## src/rtl/queue_pkg.sv

```systemverilog
// Shared definitions for the SRAM-backed byte queue (producer and consumer sides).
package queue_pkg;

   localparam int DATA_W       = 8;
   localparam int QUEUE_DEPTH  = 1024;
   localparam int QUEUE_ADDR_W = 10;
   localparam int RD_LATENCY   = 2;
   localparam int SKID_DEPTH   = 4;

   // Number of set bits; used to turn the pending-read pipe into an in-flight count.
   function automatic int count_ones(input logic [7:0] bits);
      int n;
      n = 0;
      for (int i = 0; i < 8; i++) begin
         n = n + int'(bits[i]);
      end
      return n;
   endfunction

endpackage

```

## src/rtl/queue_drain_skid.sv

```systemverilog
// Small register FIFO that catches bytes returning from the queue SRAM and
// presents the oldest one to the downstream stream. Pointers wrap modulo DEPTH,
// so DEPTH need not be a power of two.
module queue_drain_skid #(
   parameter int  DATA_W = 8,
   parameter int  DEPTH  = 4,
   localparam int OCC_W  = $clog2(DEPTH + 1)
) (
   input  logic              clk,
   input  logic              rst,
   input  logic              push_i,
   input  logic [DATA_W-1:0] data_i,
   input  logic              pop_i,
   output logic [DATA_W-1:0] data_o,
   output logic [OCC_W-1:0]  occ_o
);

   localparam int PTR_W = (DEPTH > 1) ? $clog2(DEPTH) : 1;

   logic [DATA_W-1:0] mem_q [DEPTH];
   logic [PTR_W-1:0]  wr_ptr_q, wr_ptr_d;
   logic [PTR_W-1:0]  rd_ptr_q, rd_ptr_d;
   logic [OCC_W-1:0]  occ_q, occ_d;
   logic              do_push, do_pop;

   function automatic logic [PTR_W-1:0] ptr_inc(input logic [PTR_W-1:0] p);
      return (p == PTR_W'(DEPTH - 1)) ? '0 : p + 1'b1;
   endfunction

   // Guarded push/pop: a push into a full buffer is only taken when a pop frees the slot.
   always_comb begin
      do_pop   = pop_i & (occ_q != '0);
      do_push  = push_i & ((occ_q != OCC_W'(DEPTH)) | do_pop);
      wr_ptr_d = do_push ? ptr_inc(wr_ptr_q) : wr_ptr_q;
      rd_ptr_d = do_pop  ? ptr_inc(rd_ptr_q) : rd_ptr_q;
      occ_d    = occ_q;
      if (do_push && !do_pop) begin
         occ_d = occ_q + 1'b1;
      end else if (!do_push && do_pop) begin
         occ_d = occ_q - 1'b1;
      end
   end

   // Storage, pointers and occupancy; storage is cleared so the output reads 0 out of reset.
   always_ff @(posedge clk or posedge rst) begin
      if (rst) begin
         for (int i = 0; i < DEPTH; i++) begin
            mem_q[i] <= '0;
         end
         wr_ptr_q <= '0;
         rd_ptr_q <= '0;
         occ_q    <= '0;
      end else begin
         if (do_push) begin
            mem_q[wr_ptr_q] <= data_i;
         end
         wr_ptr_q <= wr_ptr_d;
         rd_ptr_q <= rd_ptr_d;
         occ_q    <= occ_d;
      end
   end

   assign data_o = mem_q[rd_ptr_q];
   assign occ_o  = occ_q;

endmodule

```

## src/rtl/queue_drain.sv

```systemverilog
// Consumer side of the SRAM-backed byte queue. Issues pop strobes only while
// buffer credit remains (occupancy + reads still in flight), tracks each strobe
// through a RD_LATENCY-deep pending pipe, and lands returning bytes in a skid
// buffer that feeds a valid/ready stream.
// Optional build macro QUEUE_DRAIN_CNT_EN adds drain_count_o, a wrapping 16-bit
// count of bytes delivered downstream.
module queue_drain
   import queue_pkg::*;
#(
   parameter int DATA_W     = queue_pkg::DATA_W,
   parameter int RD_LATENCY = queue_pkg::RD_LATENCY,
   parameter int SKID_DEPTH = queue_pkg::SKID_DEPTH
) (
   input  logic              clk,
   input  logic              rst,
   input  logic              enable_i,
   input  logic              q_valid_i,
   output logic              q_read_o,
   input  logic [DATA_W-1:0] q_data_i,
   output logic              m_valid_o,
   output logic [DATA_W-1:0] m_data_o,
   input  logic              m_ready_i,
   output logic              busy_o
`ifdef QUEUE_DRAIN_CNT_EN
   ,
   output logic [15:0]       drain_count_o
`endif
);

   localparam int OCC_W = $clog2(SKID_DEPTH + 1);

   logic                  q_read_q, q_read_d;
   logic [RD_LATENCY-1:0] pending_q, pending_d;
   logic                  busy_q, busy_d;
   logic                  push, pop, m_valid;
   logic [OCC_W-1:0]      occ;
   logic [DATA_W-1:0]     m_data;
   int                    used_credit;
   int                    occ_next;

   queue_drain_skid #(
      .DATA_W (DATA_W),
      .DEPTH  (SKID_DEPTH)
   ) u_skid (
      .clk    (clk),
      .rst    (rst),
      .push_i (push),
      .data_i (q_data_i),
      .pop_i  (pop),
      .data_o (m_data),
      .occ_o  (occ)
   );

   assign m_valid = (occ != '0);
   assign pop     = m_valid & m_ready_i;
   // The byte for a strobe issued RD_LATENCY cycles ago is on q_data_i now.
   assign push    = pending_q[RD_LATENCY-1];

   // Credit check: the strobe currently on q_read_o is already committed, so it
   // counts against the buffer alongside the pending pipe.
   always_comb begin
      pending_d[0] = q_read_q;
      for (int i = 1; i < RD_LATENCY; i++) begin
         pending_d[i] = pending_q[i-1];
      end
      used_credit = int'(occ) + count_ones(8'(pending_q)) + int'(q_read_q) - int'(pop);
      q_read_d    = enable_i & q_valid_i & (used_credit < SKID_DEPTH);
      occ_next    = int'(occ) + int'(push) - int'(pop);
      busy_d      = (occ_next != 0) | (pending_d != '0) | q_read_d;
   end

   // Read strobe, pending pipe and busy flag; reset drops any read still in flight.
   always_ff @(posedge clk or posedge rst) begin
      if (rst) begin
         q_read_q  <= 1'b0;
         pending_q <= '0;
         busy_q    <= 1'b0;
      end else begin
         q_read_q  <= q_read_d;
         pending_q <= pending_d;
         busy_q    <= busy_d;
      end
   end

   assign q_read_o  = q_read_q;
   assign m_valid_o = m_valid;
   assign m_data_o  = m_data;
   assign busy_o    = busy_q;

`ifdef QUEUE_DRAIN_CNT_EN
   logic [15:0] drain_cnt_q, drain_cnt_d;

   assign drain_cnt_d = drain_cnt_q + {15'd0, pop};

   // Delivered-byte counter; wraps naturally at 16 bits.
   always_ff @(posedge clk or posedge rst) begin
      if (rst) begin
         drain_cnt_q <= '0;
      end else begin
         drain_cnt_q <= drain_cnt_d;
      end
   end

   assign drain_count_o = drain_cnt_q;
`endif

endmodule

```

## config.mk

```make
export PLATFORM = asap7
export DESIGN_NAME = queue_drain
export DESIGN_NICKNAME = d
export VERILOG_FILES = /design/src/rtl/queue_pkg.sv /design/src/rtl/queue_drain_skid.sv /design/src/rtl/queue_drain.sv
export SDC_FILE = /design/constraint.sdc
export NUM_CORES = 1
export LEC_CHECK = 0
export BUFFER_PORTS_ARGS = -buffer_cell BUFx2_ASAP7_75t_R
export CAP_MARGIN = 20
export CORE_MARGIN = 1
export CORE_UTILIZATION = 60
export CORNER = TC
export DETAILED_ROUTE_END_ITERATION = 6
export PLACE_DENSITY_LB_ADDON = 0.1
export SYNTH_ARGS = -nofsm -noshare
export SYNTH_HDL_FRONTEND = slang
export SYNTH_HIERARCHICAL = 1
export SYNTH_MINIMUM_KEEP_SIZE = 0
export SYNTH_SLANG_ARGS = --single-unit
```

## constraint.sdc

```tcl
# times in ps, capacitances in fF
create_clock -name clk -period 485 [get_ports clk]
set_clock_uncertainty 15 [all_clocks]
set_input_delay 121.25 -clock clk [delete_from_list [all_inputs] [get_ports clk]]
set_output_delay 121.25 -clock clk [all_outputs]
set_load 3 [all_outputs]
```

==> results of run 1 <==
==> metal layers <==
metal,up-vias,track usage
M1,917,-
M2,1370,0.1798
M3,137,0.1731
M4,23,0.02024
M5,0,0.02595
M6,0,0
M7,-,0
==> state kept, by name (all words and copies together), names as in the netlist <==
| signal | flops |
|---|---|
| u_skid/mem_q | 32 |
| busy_o | 1 |
| u_skid/wr_ptr_q | 2 |
| q_read_o | 1 |
| pending_q | 2 |
| u_skid/occ_o | 3 |
| u_skid/rd_ptr_q | 2 |
==> cell usage in the layout (no fill, tap or decap), types with 2 or more instances in the layout <==
master / instances
OAI21x1: 2
OA211x2: 12
FAx1: 2
NAND2x1: 36
AND3x1: 6
BUFx3: 3
OR3x1: 4
OR4x1: 2
NOR2x1: 2
OA21x2: 40
NAND2x2: 2
INVx1: 42
AO211x2: 2
AND2x2: 3
XNOR2x2: 4
AO21x1: 30
OR2x2: 3
TIEHIx1: 43
DFFASRHQNx1: 43
BUFx2: 28
==> through the flow <==
stage | cells | setup slack (ps) | hold WS (ps) | cell area, um^2
floorplan | 297 | 87.80 | 48.59 | 37.40
global placement | 370 | 87.42 | 47.15 | 39.92
CTS | 378 | 72.87 | 41.93 | 40.66
detailed placement | 370 | 79.32 | 44.41 | 39.92
finish | 378 | 73.39 | 45.72 | 40.66
global route | 378 | 66.91 | 45.74 | 40.66
==> cell families after synthesis <==
family,count (synthesis),share of synthesized area
DFF,43,0.4578
xor gates and xnor gates,5,0.02293
other,2,0.002457
adders and majority gates,2,0.01147
and+or+nand+nor,64,0.1691
buffers and inverters,52,0.08272
AOI/OAI and AO/OA,88,0.2535
==> cell type report <==
| cell class | instances | area (um^2) |
|---|---|---|
| well taps | 56 | 1.633 |
| multi-input cells | 159 | 16.27 |
| clock inverters | 2 | 0.1750 |
| flip-flops and latches | 43 | 16.30 |
| repair buffers | 26 | 1.939 |
| inverters | 43 | 1.895 |
| fillers | 323 | 17.31 |
| tie cells | 43 | 1.881 |
| clock buffers | 6 | 0.5686 |
==> power groups by stage <==
| stage | Combinational (W) | Sequential, W | Clock, W |
|---|---|---|---|
| global placement | 0.000336 | 0.000235 | 0 |
| CTS | 0.000342 | 0.000231 | 0.0000578 |
| finish | 0.000342 | 0.000232 | 0.0000573 |
| floorplan | 0.000306 | 0.000225 | 0 |
| detailed placement | 0.000341 | 0.000236 | 0 |
| global route | 0.000358 | 0.000235 | 0.0000602 |
==> worst min-delay path by stage <==
stage	start	endpoint	slack, ps	depth (start not counted)
finish	q_read_o	pending_q[0]	46	1
global route	q_read_o	pending_q[0]	46	1
CTS	q_read_o	pending_q[0]	42	1
detailed placement	q_read_o	pending_q[0]	44	1
global placement	q_read_o	pending_q[0]	47	1
floorplan	q_read_o	pending_q[0]	49	1
==> impl_metrics.env, run 1 <==
export IMPL_cpPeakStageDelay_ps=98
export IMPL_worstSetupPathType="flop to flop"
export IMPL_portBuffers=23
export IMPL_crit_start="u_skid/occ_o[0]"
export IMPL_combPwrFrac=0.542
export IMPL_cts_htree_levels=2
export IMPL_dieArea_um2=94.15
export IMPL_cts_hold_buffers=0
export IMPL_crit_arrival_ps=439
export IMPL_start_util=0.6142
export IMPL_ys_ff_latch=43
export IMPL_io_pins=24
export IMPL_grt_util_all_layers=0.08206
export IMPL_antenna_left=0
export IMPL_cp_start_kind="flop"
export IMPL_grt_pass1_wl_um=1007
export IMPL_cts_root_buffer="BUFx2"
export IMPL_ys_warnings_count=33
export IMPL_crit_end="q_read_o"
export IMPL_post_cts_resized=0
export IMPL_layout_drive_gt1_share=0.3261
export IMPL_finalWeightedCongestion=0.5557
export IMPL_rows=28
export IMPL_syn_area_um2=35.60
export IMPL_cts_tree="built"
export IMPL_cap_violations=0
export IMPL_synth_top_area_share=0.4578
export IMPL_dr_wl_m4_um=54
export IMPL_end_kind="flop"
export IMPL_clock_sinks=43
export IMPL_min_period_ps=411.6
export IMPL_relSlewSlack=0.5927
export IMPL_synth_top_cells_by_count="DFFASRHQNx1, INVx1, OA21x2, NAND2x1, AO21x1"
export IMPL_crit_buf_inv=1
export IMPL_rrSetupSlack_ps=73
export IMPL_yosys_cell_types_count=31
export IMPL_insertion_delay_ps=56
export IMPL_yosysSeqAreaShare=0.4578
export IMPL_syn_area_per_cell_um2=0.1391
export IMPL_postCtsSetupRepairBufs=0
export IMPL_num_vias=2447
export IMPL_seq_power_share=0.367
export IMPL_synth_area_top_cells="DFFASRHQNx1, OA21x2, NAND2x1, AO21x1, INVx1"
export IMPL_worstMarginPinSlew_ps=130.3
export IMPL_clockBufferDepth=2
export IMPL_antenna_cells=0
export IMPL_leakage_nw=24.69
export IMPL_crit_cells=9
export IMPL_finalMaxSlewViolations=0
export IMPL_r2r_start="u_skid/occ_o[0]"
export IMPL_p_sw_w=0.0002440
export IMPL_crit_fanout=7
export IMPL_synthArstFlopShare=1.000
export IMPL_first_iter_violations=27
export IMPL_area_growth_pct=14.21
export IMPL_rsz0062_at_grt="false"
export IMPL_wl_m2_um=222
export IMPL_vias_per_cell=6.474
export IMPL_slowest_stage="DFFASRHQNx1"
export IMPL_clkPwrFrac=0.091
export IMPL_required_ps=512
export IMPL_yosysMostFrequentCell="DFFASRHQNx1"
export IMPL_rr_worst_depth=9
export IMPL_die_x_um=9.703
export IMPL_fin_crit_sh=0.8487
export IMPL_highest_layer="M5"
export IMPL_dr_pass1_iters=4
export IMPL_crit_chain="INVx1 > OR3x2 > AND2x6 > XNOR2x2 > FAx1 > OR2x2 > OA211x2 > AO21x1 > OA21x2"
export IMPL_worst_hold_path_type="flop to flop"
export IMPL_netlist_instances=256
export IMPL_overflow=0
export IMPL_fmax_ghz=2.429
export IMPL_die_y_um=9.703
export IMPL_hpwl_um=434.5
export IMPL_finalNetCount=336
export IMPL_cts_buffers=5
export IMPL_grt_max_degree=40
export IMPL_wl_per_cell_um=1.622
export IMPL_drc=0
export IMPL_drt_wl_total_um=613
export IMPL_worst_setup_hold_path_clk_slew_ps=38
export IMPL_synth_largest_area_cell="DFFASRHQNx1"
export IMPL_power_internal_w=0.0003870
export IMPL_ir_worst_vdd_v=0.003185
export IMPL_fin_util=0.7015
export IMPL_synthFlopType="DFFASRHQNx1"
export IMPL_core_area_um2=57.97
export IMPL_grt_pass1_vias=2233
export IMPL_swShare=0.3867
export IMPL_crit_family="simple AND/OR/NAND/NOR gates"
export IMPL_hold_viol_final=0
export IMPL_wl_m3_um=322
export IMPL_powerDensity_mw_per_mm2=15520
export IMPL_finalPower_w=0.0006310
export IMPL_r2r_end="q_read_o"
export IMPL_setup_tns_ps=0
export IMPL_finalSetupViolCount=0
export IMPL_outcome="completed"
Note: power is estimated with default switching activity, not from simulation.
==> run 2, diff against run 1 <==
clock period = 388 ps   (was 485 ps; I/O delays follow)
==> run 2 against run 1 <==
- first-iteration DRC count is 11% higher
- highest routed layer unchanged
- sequential cell count did not move
- clock-buffer cell count up 2
- final cell count increased by 1.6%
- register-to-register slack worse by 43 ps
- non-clock buffer count rose by 6
- total power rose by 26%
- hold slack lost 20 ps
- core utilization up 0.91 points
- sequential share of layout area decreased by 0.51 points
==> impl_metrics.env, run 2 (synthesis gave the netlist of run 1 again) <==
export IMPL_outcome="completed"
export IMPL_num_vias=2463
export IMPL_clock_sinks=43
export IMPL_drt_wl_total_um=603
export IMPL_crit_chain="OA211x2 > AO21x1 > BUFx2"
export IMPL_grt_pass1_vias=2225
export IMPL_end_kind="output port"
export IMPL_insertion_delay_ps=54
export IMPL_layout_drive_gt1_share=0.3445
export IMPL_grt_util_all_layers=0.08214
export IMPL_largest_register_ffs=32
export IMPL_antenna_cells=0
export IMPL_rrSetupSlack_ps=30
export IMPL_crit_arrival_ps=260
export IMPL_ir_worst_vdd_v=0.003952
export IMPL_hpwl_um=429.6
export IMPL_dp_slack_ps=28.64
export IMPL_dr_pass1_iters=3
export IMPL_clkPwrFrac=0.087
export IMPL_slowest_stage="DFFASRHQNx1"
export IMPL_power_internal_w=0.0004972
export IMPL_dieArea_um2=94.15
export IMPL_antenna_left=0
export IMPL_fin_crit_sh=0.9575
export IMPL_rows=28
export IMPL_relSlewSlack=0.6193
export IMPL_crit_fanout=9
export IMPL_p_sw_w=0.0003008
export IMPL_crit_family="flip-flops"
export IMPL_powerDensity_mw_per_mm2=19370
export IMPL_finalSetupViolCount=0
export IMPL_final_cell_mix="DFFASRHQNx1, TIEHIx1, INVx1, OA21x2, NAND2x1"
export IMPL_cts_htree_levels=2
export IMPL_finalWeightedCongestion=0.5285
export IMPL_fillers=351
export IMPL_top_register="u_skid/mem_q"
export IMPL_drc=0
export IMPL_leakage_nw=25.32
export IMPL_swShare=0.3769
export IMPL_start_util=0.6142
export IMPL_seq_power_share=0.345
export IMPL_first_iter_violations=30
export IMPL_layout_setup_ws_ps=16.49
export IMPL_grt_max_degree=40
export IMPL_area_growth_pct=15.69
export IMPL_finalNetCount=342
export IMPL_worst_setup_hold_path_clk_slew_ps=37
export IMPL_core_area_um2=57.97
export IMPL_r2r_start="u_skid/occ_o[1]"
export IMPL_finalMaxSlewViolations=0
export IMPL_worst_hold_path_type="primary input to async pin"
export IMPL_cap_violations=0
export IMPL_postCtsSetupRepairBufs=0
export IMPL_vias_per_cell=6.414
export IMPL_die_y_um=9.703
export IMPL_crit_start="u_skid/rd_ptr_q[1]"
export IMPL_fmax_ghz=2.692
export IMPL_combPwrFrac=0.569
export IMPL_cp_start_kind="flop"
export IMPL_rsz0062_at_grt="false"
export IMPL_die_x_um=9.703
export IMPL_cpPeakStageDelay_ps=97
export IMPL_grt_pass1_wl_um=1015
export IMPL_wl_per_cell_um=1.570
export IMPL_cts_buffers=5
export IMPL_portBuffers=23
export IMPL_min_period_ps=371.5
export IMPL_crit_buf_inv=1
export IMPL_hold_worst_slack_ps=26.00
export IMPL_io_pins=24
export IMPL_hold_viol_final=0
export IMPL_overflow=0
export IMPL_worstSetupPathType="flop to output port"
export IMPL_cts_tree="built"
export IMPL_required_ps=276
export IMPL_multiInputGateArea_um2=16.27
export IMPL_cts_root_buffer="BUFx2"
export IMPL_worstMarginPinSlew_ps=121.8
export IMPL_regArea_um2=16.30
export IMPL_setup_tns_ps=0
export IMPL_clockBufferDepth=2
-- run 2: per-layer routing --
| layer | up-vias | global-route usage | wire length [um] | part of all wire |
|---|---|---|---|---|
| M1 | 931 | - | - | - |
| M2 | 1369 | 0.1931 | 231 | 0.38 |
| M3 | 142 | 0.1641 | 303 | 0.50 |
| M4 | 21 | 0.01982 | 55 | 0.091 |
| M5 | 0 | 0.02375 | 12 | 0.020 |
| M6 | 0 | 0 | 0 | 0 |
| M7 | - | 0 | 0 | 0 |
-- run 2: stage by stage --
| step | power, W | instance area (um^2) | std cells | util |
|---|---|---|---|---|
| floorplan | 0.0006637 | 37.41 | 297 | - |
| global placement | 0.0007281 | 40.46 | 376 | 0.6979 |
| detailed placement | 0.0007325 | 40.46 | 376 | 0.6979 |
| CTS | 0.0007995 | 41.17 | 384 | 0.7103 |
| global route | 0.0008289 | 41.19 | 384 | 0.7105 |
| finish | 0.0007980 | 41.19 | 384 | 0.7105 |
-- run 2: power by group through the flow --
stage                     clock (W)  combinational (W)  sequential, W
after CTS                 0.0000699           0.000455       0.000275
after global placement            0           0.000449       0.000279
after floorplan                   0           0.000382       0.000282
after global routing      0.0000732           0.000477       0.000279
after detailed placement          0           0.000453       0.000280
final                     0.0000691           0.000454       0.000275
-- run 2: repair_timing --
action	in CTS	in global routing
hold buffers	0	0
endpoints found under the setup margin	0	2
resized for setup	0	1
-- run 2: layout make-up --
| cell class | count | share of cell area |
|---|---|---|
| Timing Repair Buffer | 32 | 0.05982 |
| Clock buffer | 8 | 0.01735 |
| Tie cell | 43 | 0.04566 |
| Inverter | 43 | 0.04673 |
| Sequential cell | 43 | 0.3958 |
| Multi-Input combinational cell | 159 | 0.3950 |
| Tap cell | 56 | 0.03965 |
-- run 2: worst register-to-register path, delay by kind of cell, from the launching register on --
kind	cells	stage delay, ps
xor+xnor	1	29
compound gates	3	64
fa+ha+maj	1	41
buf+inv	1	25
simple gates	3	105
flops	1	65
-- run 2: worst paths after layout --
kind                                         end  cells after the start
worst max-delay path                 m_data_o[5]                      3
worst min-delay path                    q_read_o                      2
worst max register to register          q_read_o                      9
worst min register to register      pending_q[0]                      1
max in group asynchronous       u_skid/mem_q[11]                      3
min in group clk                    pending_q[0]                      1
==> run 3, diff against run 2 <==
CORE_UTILIZATION = 35   (was 60)
==> run 3 against run 2 <==
- sequential power about the same
- first-iteration DRC count increased by 30%
- global-route usage decreased by 2.4 points
- hold slack about the same
- fmax decreased by 0.11%
- die area increased by 55%
- via count decreased by 2.0%
- worst setup slack got worse by 0.42 ps
- sequential share of layout area decreased by 0.25 points
- wire length increased by 12%
- clock-buffer cell count decreased by 2
- clock power decreased by 16%
==> impl_metrics.env, run 3 (synthesis gave the netlist of run 1 again) <==
export IMPL_top_register="u_skid/mem_q"
export IMPL_cpPeakStageDelay_ps=68
export IMPL_drt_wl_total_um=675
export IMPL_grtUsagem2=0.1445
export IMPL_min_period_ps=371.9
export IMPL_worstMarginPinSlew_ps=129.6
export IMPL_layout_drive_gt1_share=0.3405
export IMPL_insertion_delay_ps=54
export IMPL_hold_worst_slack_ps=25.97
export IMPL_area_growth_pct=16.42
export IMPL_rows=37
export IMPL_finalWeightedCongestion=0.5081
export IMPL_dp_cells=393
export IMPL_grt_use_m3=0.1095
export IMPL_crit_chain="BUFx3 > NAND2x1 > OA211x2 > AO21x1 > BUFx2"
export IMPL_core_area_um2=100.3
export IMPL_fmax_ghz=2.689
export IMPL_wl_per_cell_um=1.688
export IMPL_end_kind="output port"
export IMPL_overflow=0
export IMPL_cts_hold_buffers=0
export IMPL_grt_util_all_layers=0.05822
export IMPL_postCtsSetupRepairBufs=0
export IMPL_fin_cells=400
export IMPL_portBuffers=23
export IMPL_hold_viol_final=0
export IMPL_clock_sinks=43
export IMPL_die_y_um=12.09
export IMPL_io_pins=24
export IMPL_rr_worst_depth=9
export IMPL_first_iter_violations=39
export IMPL_grt_pass1_wl_um=1094
export IMPL_largest_register_ffs=32
export IMPL_cp_start_kind="flop"
export IMPL_finalNetCount=341
export IMPL_cts_tree="built"
export IMPL_leakage_nw=24.95
export IMPL_dr_wl_m4_um=39
export IMPL_rsz0062_at_grt="false"
export IMPL_finalPower_w=0.0007860
export IMPL_final_cell_mix="DFFASRHQNx1, TIEHIx1, INVx1, OA21x2, NAND2x1"
export IMPL_cts_htree_levels=2
export IMPL_wl_m2_um=307
export IMPL_grt_busiest_layer="M2"
export IMPL_outcome="completed"
export IMPL_drc=0
export IMPL_powerDensity_mw_per_mm2=18960
export IMPL_die_x_um=12.09
export IMPL_num_vias=2413
export IMPL_antenna_cells=0
export IMPL_dr_pass1_iters=2
export IMPL_finalSetupViolCount=0
export IMPL_wl_m3_um=315
export IMPL_clockBufferDepth=2
export IMPL_grtUsagem4=0.01918
export IMPL_finalMaxSlewViolations=0
export IMPL_slowest_stage="DFFASRHQNx1"
export IMPL_worst_hold_path_type="primary input to async pin"
export IMPL_grt_pass1_vias=2214
export IMPL_worst_setup_hold_path_clk_slew_ps=38
export IMPL_grt_max_degree=40
export IMPL_vias_per_cell=6.033
export IMPL_cap_violations=0
export IMPL_dieArea_um2=146.0
export IMPL_cts_buffers=5
export IMPL_setup_tns_ps=0
export IMPL_worstSetupPathType="flop to output port"
export IMPL_antenna_left=0
export IMPL_cts_root_buffer="BUFx2"
export IMPL_fin_util=0.4131
export IMPL_crit_arrival_ps=260
export IMPL_ir_worst_vdd_v=0.004791
export IMPL_hpwl_um=452.8
export IMPL_relSlewSlack=0.5949
export IMPL_required_ps=276
export IMPL_crit_fanout=16
export IMPL_fin_crit_sh=0.9586
export IMPL_start_util=0.3548
## run 3: repair_timing
| item | in CTS | in global routing |
|---|---|---|
| gates resized for setup | 0 | 2 |
| endpoints found under the setup margin | 0 | 3 |
| hold endpoints to repair | 0 | 0 |
## run 3: final timing paths
path                                     from                to  slack [ps]
setup / recovery           u_skid/rd_ptr_q[0]       m_data_o[4]          16
min in group clk                     q_read_o      pending_q[0]          43
hold / removal                            rst            busy_o          26
setup reg to reg              u_skid/occ_o[1]          q_read_o          32
hold reg to reg                      q_read_o      pending_q[0]          43
max in group asynchronous                 rst  u_skid/mem_q[14]         256
## run 3: cell type report
cell class,instances,area (um^2)
tie cells,43,1.881
multi-input cells,159,16.27
repair buffers,31,2.406
clock inverters,1,0.07290
well taps,74,2.158
fillers,541,58.89
clock buffers,6,0.4374
flip-flops and latches,43,16.30
inverters,43,1.925
## run 3: metal layers
metal	share of wire	vias up
M7	0	-
M3	0.47	97
M2	0.45	1376
M5	0.018	0
M4	0.058	14
M1	-	926
M6	0	0
## run 3: power by group
group | leakage (nW) | switching [W] | internal (W)
clock | 0.486 | 0.0000414 | 0.0000168
combinational | 16.7 | 0.000215 | 0.000239
sequential | 7.78 | 0.0000463 | 0.000228
total | 25.0 | 0.000302 | 0.000484
## run 3: worst max-delay path: cells and delay by family, from the launching register on
family	cells	cell delay (ps)
DFF	1	68
buffers and inverters	2	63
AOI/OAI and AO/OA	2	58
and+or+nand+nor	1	12
## run 3: through the flow
step	worst slack (ps)	area [um^2]
after floorplan	2.747	37.41
after global placement	33.94	40.90
after detailed placement	29.77	40.90
after CTS	10.01	41.41
after global routing	3.172	41.45
final	16.07	41.45
